$ cat config.mk
export PLATFORM = ihp-sg13g2
export DESIGN_NAME = dcache_blocking_resp
export DESIGN_NICKNAME = d
export VERILOG_FILES = /design/src/rtl/dcache_blocking_resp.sv
export SDC_FILE = /design/constraint.sdc
export NUM_CORES = 1
export LEC_CHECK = 0
export BUFFER_PORTS_ARGS = -buffer_cell sg13g2_buf_4
export CORE_MARGIN = 35
export CORE_UTILIZATION = 50
export DETAILED_ROUTE_END_ITERATION = 7
export GPL_ROUTABILITY_DRIVEN = 0
export PLACE_DENSITY = 0.7
export SYNTH_ARGS = -nofsm -noshare
export SYNTH_HDL_FRONTEND = slang
export SYNTH_SLANG_ARGS = --single-unit
$ cat constraint.sdc
create_clock -name clk -period 6.65 [get_ports clk]
set_input_delay 1.33 -clock clk [delete_from_list [all_inputs] [get_ports clk]]
set_output_delay 1.33 -clock clk [all_outputs]
set_load 0.02 [all_outputs]
$ cat src/rtl/dcache_blocking_resp.sv
// Blocking dcache responder: direct-mapped write-through store plus a miss/write-through FSM.
// Optional hit/miss counters are enabled with DCACHE_BLOCKING_RESP_STATS_EN.
package dcache_blocking_pkg;
  localparam int ADDR_W = 32;
  localparam int DATA_W = 32;
  typedef enum logic {OP_LOAD = 1'b0, OP_STORE = 1'b1} op_e;
  typedef struct packed {
    op_e               op;
    logic [ADDR_W-1:0] addr;
    logic [DATA_W-1:0] data;
  } cmd_t;
  typedef struct packed {
    logic [DATA_W-1:0] data;
  } resp_t;
endpackage

module dcache_blocking_resp
  import dcache_blocking_pkg::*;
#(
  parameter int LINES = 16
) (
  input  logic              clk,
  input  logic              rst,
  input  logic              s0_valid_r,
  input  logic              s1_valid_r,
  input  cmd_t              s1_cmd_r,
  input  logic              s2_valid_r,
  input  cmd_t              s2_cmd_r,
  input  logic              s3_replay_r,
  output logic              busy_r,
  output logic              resp_valid_r,
  output resp_t             resp_w,
  output logic              resp_replay_r,
  output logic              resp_replay_inv_r,
  output logic              mem_req_valid_r,
  output logic              mem_req_wr_r,
  output logic [ADDR_W-1:0] mem_req_addr_r,
  output logic [DATA_W-1:0] mem_req_data_r,
  input  logic              mem_req_accept,
  input  logic              mem_rsp_valid,
  input  logic [DATA_W-1:0] mem_rsp_data,
  output logic [31:0]       stat_hit_r,
  output logic [31:0]       stat_miss_r
);
  localparam int IDX_W = $clog2(LINES);
  localparam int OFF_W = $clog2(DATA_W/8);
  localparam int TAG_W = ADDR_W - OFF_W - IDX_W;

  typedef enum logic [1:0] {ST_IDLE, ST_FILL_REQ, ST_FILL_WAIT, ST_WT_REQ} state_e;

  state_e              state_q, state_d;
  logic [LINES-1:0]    valid_q, valid_d;
  logic [TAG_W-1:0]    tag_q  [LINES];
  logic [DATA_W-1:0]   data_q [LINES];
  logic [DATA_W-1:0]   resp_data_q, resp_data_d;
  logic                busy_d, resp_replay_d, resp_inv_d;
  logic                req_valid_d, req_wr_d;
  logic [ADDR_W-1:0]   req_addr_d;
  logic [DATA_W-1:0]   req_data_d;

  logic [IDX_W-1:0]    s1_idx, s2_idx, fill_idx;
  logic [TAG_W-1:0]    s1_tag, s2_tag, fill_tag;
  logic                s1_load, s2_load, s1_hit, s2_hit;
  logic                s2_go, s2_miss, s2_store_commit, fill_we, store_we;

  assign s1_idx   = s1_cmd_r.addr[OFF_W +: IDX_W];
  assign s1_tag   = s1_cmd_r.addr[ADDR_W-1 -: TAG_W];
  assign s2_idx   = s2_cmd_r.addr[OFF_W +: IDX_W];
  assign s2_tag   = s2_cmd_r.addr[ADDR_W-1 -: TAG_W];
  assign fill_idx = mem_req_addr_r[OFF_W +: IDX_W];
  assign fill_tag = mem_req_addr_r[ADDR_W-1 -: TAG_W];
  assign s1_load  = (s1_cmd_r.op == OP_LOAD);
  assign s2_load  = (s2_cmd_r.op == OP_LOAD);
  assign s1_hit   = valid_q[s1_idx] && (tag_q[s1_idx] == s1_tag);
  assign s2_hit   = valid_q[s2_idx] && (tag_q[s2_idx] == s2_tag);

  assign s2_go           = s2_valid_r & ~resp_replay_r & ~s3_replay_r;
  assign s2_miss         = s2_valid_r & resp_replay_r & s2_load & (state_q == ST_IDLE) & ~s3_replay_r;
  assign s2_store_commit = s2_go & ~s2_load;
  assign fill_we         = (state_q == ST_FILL_WAIT) & mem_rsp_valid;
  // Store misses leave the array alone; only the write-through goes out.
  assign store_we        = s2_store_commit & s2_hit;

  always_comb begin
    state_d     = state_q;
    req_valid_d = mem_req_valid_r;
    req_wr_d    = mem_req_wr_r;
    req_addr_d  = mem_req_addr_r;
    req_data_d  = mem_req_data_r;
    unique case (state_q)
      ST_IDLE: begin
        if (s2_miss) begin
          state_d     = ST_FILL_REQ;
          req_valid_d = 1'b1;
          req_wr_d    = 1'b0;
          req_addr_d  = {s2_cmd_r.addr[ADDR_W-1:OFF_W], {OFF_W{1'b0}}};
        end else if (s2_store_commit) begin
          state_d     = ST_WT_REQ;
          req_valid_d = 1'b1;
          req_wr_d    = 1'b1;
          req_addr_d  = {s2_cmd_r.addr[ADDR_W-1:OFF_W], {OFF_W{1'b0}}};
          req_data_d  = s2_cmd_r.data;
        end
      end
      ST_FILL_REQ: if (mem_req_accept) begin
        state_d     = ST_FILL_WAIT;
        req_valid_d = 1'b0;
      end
      ST_FILL_WAIT: if (mem_rsp_valid) state_d = ST_IDLE;
      ST_WT_REQ: if (mem_req_accept) begin
        state_d     = ST_IDLE;
        req_valid_d = 1'b0;
      end
      default: state_d = ST_IDLE;
    endcase
  end

  always_comb begin
    valid_d = valid_q;
    if (fill_we) valid_d[fill_idx] = 1'b1;
    busy_d        = (state_d != ST_IDLE);
    resp_replay_d = s1_valid_r & ((s1_load & ~s1_hit) | busy_d);
    // A hit load that reads the line a store is writing this cycle saw stale data.
    resp_inv_d    = s1_valid_r & s1_load & s1_hit & s2_store_commit & (s2_idx == s1_idx);
    resp_data_d   = data_q[s1_idx];
  end

  always_ff @(posedge clk or posedge rst) begin
    if (rst) begin
      state_q           <= ST_IDLE;
      valid_q           <= '0;
      busy_r            <= 1'b0;
      resp_valid_r      <= 1'b0;
      resp_replay_r     <= 1'b0;
      resp_replay_inv_r <= 1'b0;
      resp_data_q       <= '0;
      mem_req_valid_r   <= 1'b0;
      mem_req_wr_r      <= 1'b0;
      mem_req_addr_r    <= '0;
      mem_req_data_r    <= '0;
    end else begin
      state_q           <= state_d;
      valid_q           <= valid_d;
      busy_r            <= busy_d;
      resp_valid_r      <= s1_valid_r;
      resp_replay_r     <= resp_replay_d;
      resp_replay_inv_r <= resp_inv_d;
      resp_data_q       <= resp_data_d;
      mem_req_valid_r   <= req_valid_d;
      mem_req_wr_r      <= req_wr_d;
      mem_req_addr_r    <= req_addr_d;
      mem_req_data_r    <= req_data_d;
    end
  end

  always_ff @(posedge clk) begin
    if (fill_we) begin
      tag_q[fill_idx]  <= fill_tag;
      data_q[fill_idx] <= mem_rsp_data;
    end else if (store_we) begin
      data_q[s2_idx] <= s2_cmd_r.data;
    end
  end

  assign resp_w = resp_t'(resp_data_q);

`ifdef DCACHE_BLOCKING_RESP_STATS_EN
  logic [31:0] stat_hit_q, stat_hit_d, stat_miss_q, stat_miss_d;
  logic        hit_inc;
  assign hit_inc = resp_valid_r & s2_load & ~resp_replay_r & ~s3_replay_r;

  always_comb begin
    stat_hit_d  = stat_hit_q;
    stat_miss_d = stat_miss_q;
    if (hit_inc && stat_hit_q != 32'hFFFF_FFFF) stat_hit_d = stat_hit_q + 32'd1;
    if (s2_miss && stat_miss_q != 32'hFFFF_FFFF) stat_miss_d = stat_miss_q + 32'd1;
  end

  always_ff @(posedge clk or posedge rst) begin
    if (rst) begin
      stat_hit_q  <= '0;
      stat_miss_q <= '0;
    end else begin
      stat_hit_q  <= stat_hit_d;
      stat_miss_q <= stat_miss_d;
    end
  end

  assign stat_hit_r  = stat_hit_q;
  assign stat_miss_r = stat_miss_q;
`else
  assign stat_hit_r  = '0;
  assign stat_miss_r = '0;
`endif

  logic unused_ok;
  assign unused_ok = ^{s0_valid_r, s1_cmd_r.data, s1_cmd_r.addr[OFF_W-1:0], s2_cmd_r.addr[OFF_W-1:0]};
endmodule

==> results by group <==
Clock tree
  • Post-cts sizing count: 0
  • CTS H-tree lvls: 5
  • Sink Count: around 1000
  • CTS buffer count: 180
  • Post-CTS Setup Bufs: 0
  • Max Root-Sink Buffers: 4
  • CTS clk-pin slew, worst paths: 0.02 ns
  • Clk Latency, worst-skew pair: 0.42 ns
  • Root Driver: buf_16
  • Hold_buf cts: 0
  • CTS tree: done

STA
  • Fin Setup TNS: 0 ns
  • Final hold vios: 0
  • Max-fanout violation count: 1
  • Endpoints failing setup: 0
  • RSZ-0062 raised after global routing: no
  • Final Max Tran Viols: 0
  • Final min period: 5.010 ns
  • Slew HR: 0.4172
  • Period utilization: 0.7534
  • Fmax: about 200 MHz
  • Crit path setup slack, layout: roughly 1.6 ns
  • Worst Skew: ~0.017 ns
  • Slew at the pin with the worst max-slew slack: between 1 and 1.5 ns

Placement
  • Placement Cell Area: 0.1035 mm²
  • Worst slack, placed: ~1.2 ns
  • Port bufs: around 230
  • Hpwl dp: 145.8 mm

Floorplanning
  • Initial Util: 0.5047
  • Cell row count: roughly 120
  • Die Area: around 0.26 mm²
  • Taps Inserted: 0
  • I/O pin count: 336
  • Die X: slightly above 500 µm
  • Core box area: 0.1936 mm²
  • Die span in y: slightly above 500 µm

Detailed routing
  • Drt pass-1 iters: 4
  • DR iter-0 viols: about 1300
  • Total Routed Length: ~200 mm
  • Number of nets with antenna violations after routing: 0
  • Routed vias/inst: around 6.3
  • DR vias: 29700
  • Routed len/inst: 41.40 µm
  • Residual DRC count: 0

GRT
  • Gr busiest metal: Metal2
  • Routing usage on Metal4: 0.0009025
  • Metal2 Resource Use GR: 0.2101
  • Number of global-route vias before repair: 32360
  • First-pass GRT wire length: 280.1 mm
  • Metal3 global-route usage: 0.1671
  • Initial antenna violation count: 0
  • Gr usage total: 0.09369
  • Largest net degree at the start of global routing: 17
  • GRT overflow: 0

Setup path
  • FF-to-FF path depth: 8
  • Crit path launch type: input pin
  • CP required: a little under 7 ns
  • Setup crit end kind: register
  • WS Path Type: input pin to register
  • Max FO, Critical Path: 8
  • Data arrival time of the critical path: 5.30 ns

Yosys
  • Post-Syn Instances: 3314
  • Post-synthesis sequential area ratio: 0.5243
  • Synth warn: 1
  • Post-Syn Area: about 0.098 mm²
  • Post-synth cell types: 40
  • Post-synthesis average cell area: ~30 µm²
  • Count of state elements after synthesis: 1046

Final layout
  • Area growth syn-to-layout: 14.35%
  • Nets@finish: 4885
  • Ant diodes: 0
  • Multi-input logic area: approximately 0.038 mm²
  • Filler Cell Count: between 9000 and 10000
  • Ratio of cells with drive above 1 in the final layout: 0.1013
  • Commonest non-fill, non-tap cells in the layout: 1078 x mux2_1, 1046 x dfrbpq_1, 928 x tiehi
  • Finished layout cell area: between 0.1 and 0.15 mm²
  • FF/Latch Area: 0.05124 mm²
  • Most common cell after layout, fill and taps aside: mux2_1

Min path
  • Hold Crit Class: register to register
  • Hold Path Cell Cnt: 2

Run
  • MaxCap Viol Count: 0

Power
  • Peak supply drop: ~3.8 mV
  • Lkg Pwr: ~6.0 µW
  • Power Dens Cells: about 200 mW/mm²

Run status
  • Status: complete, but fails checks
  • Failing checks: fanout limit
==> metrics by stage <==
stage               instances  hold slack (ns)    util  power [µW]
floorplan                4306           0.2982       -       15360
global placement         4533           0.2936  0.5343       16480
detailed placement       4533           0.2990  0.5343       16580
CTS                      4717           0.3070  0.5772       22570
global route             4717           0.3210  0.5772       23260
finish                   4717           0.3055  0.5772       22510
==> registers in the layout, indices dropped and copies added, names as in the netlist <==
signal,flops
busy_r,1
data_q,512
mem_req_addr_r,30
mem_req_data_r,32
mem_req_valid_r,1
mem_req_wr_r,1
resp_replay_inv_r,1
resp_replay_r,1
resp_valid_r,1
resp_w,32
state_q,2
tag_q,416
valid_q,16
==> logic make-up after synthesis <==
| logic type | Yosys count | share of synthesized area |
|---|---|---|
| AOI/OAI and AO/OA | 46 | 0.005234 |
| xor gates and xnor gates | 74 | 0.01099 |
| buffers and inverters | 454 | 0.08306 |
| DFF | 1046 | 0.5243 |
| muxes | 1497 | 0.3574 |
| other | 2 | 0.0001485 |
| and+or+nand+nor | 195 | 0.01886 |
==> cells in the mapped netlist <==
library cell	number	area share
tielo	1	0.000074
nand2_1	22	0.0016
a21oi_1	9	0.00084
a21o_1	1	0.00013
xnor2_1	40	0.0059
buf_16	90	0.042
and4_1	8	0.0012
nand3_1	11	0.0010
a21oi_2	12	0.0018
and2_1	4	0.00037
buf_2	59	0.0055
nand4_1	13	0.0014
nor2b_2	1	0.00013
inv_1	12	0.00067
nor2b_1	7	0.00065
buf_1	202	0.015
mux2_2	33	0.0067
nor2_1	41	0.0030
a22oi_1	5	0.00056
inv_8	1	0.00019
mux4_1	386	0.15
nand3b_1	2	0.00026
dfrbpq_1	1046	0.52
buf_4	19	0.0028
xor2_1	34	0.0050
nand2b_1	7	0.00065
nor4_2	3	0.00067
a221oi_1	3	0.00045
or2_1	18	0.0017
and3_1	1	0.00013
nand2_2	1	0.00011
buf_8	71	0.017
mux2_1	1078	0.20
nor4_1	25	0.0028
nor3_2	1	0.00017
nor3_1	27	0.0025
o21ai_1	16	0.0015
or4_1	2	0.00030
or3_1	1	0.00013
tiehi	1	0.000074
==> layer usage <==
layer	vias up	wire length [µm]	share of wire
Metal1	15360	-	-
Metal2	13960	96940	0.50
Metal3	375	95550	0.49
Metal4	0	2806	0.014
Metal5	-	0	0
==> critical path, stage by stage <==
cell and delay [ns]:
buf_4 0.15, buf_1 0.34, buf_1 0.31, buf_1 0.28, nor3_1 0.11, nor4_1 0.15
xor2_1 0.24, nor4_1 0.27, a22oi_1 0.18, nor4_2 0.47, buf_2 0.30, a21oi_2 0.27
buf_1 0.35, buf_1 0.32, mux2_1 0.20
==> power by group <==
| group | switching, µW | total (µW) | internal, µW |
|---|---|---|---|
| clock | 1990 | 6000 | 4010 |
| sequential | 967 | 12700 | 11700 |
| combinational | 1460 | 3860 | 2400 |
==> final timing paths <==
path,end,slack (ns),start
min in group asynchronous,mem_req_data_r[0],1.34,rst
worst max register to register,data_q[4][7],3.13,state_q[1]
worst min-delay path,mem_req_wr_r,0.31,mem_req_wr_r
worst min register to register,mem_req_wr_r,0.31,mem_req_wr_r
max in group asynchronous,mem_req_data_r[13],4.10,rst
worst max-delay path,data_q[13][15],1.64,s2_cmd_r[36]
==> area by class of cell <==
type,instances,area share
timing repair buffer,668,0.05866
clock buffer,183,0.07428
multi-input combinational,1812,0.3432
tie,994,0.06455
clock inverter,1,0.00006494
sequential,1046,0.4585
inverter,13,0.0007468
No activity file was read; power rests on OpenSTA's default activity.
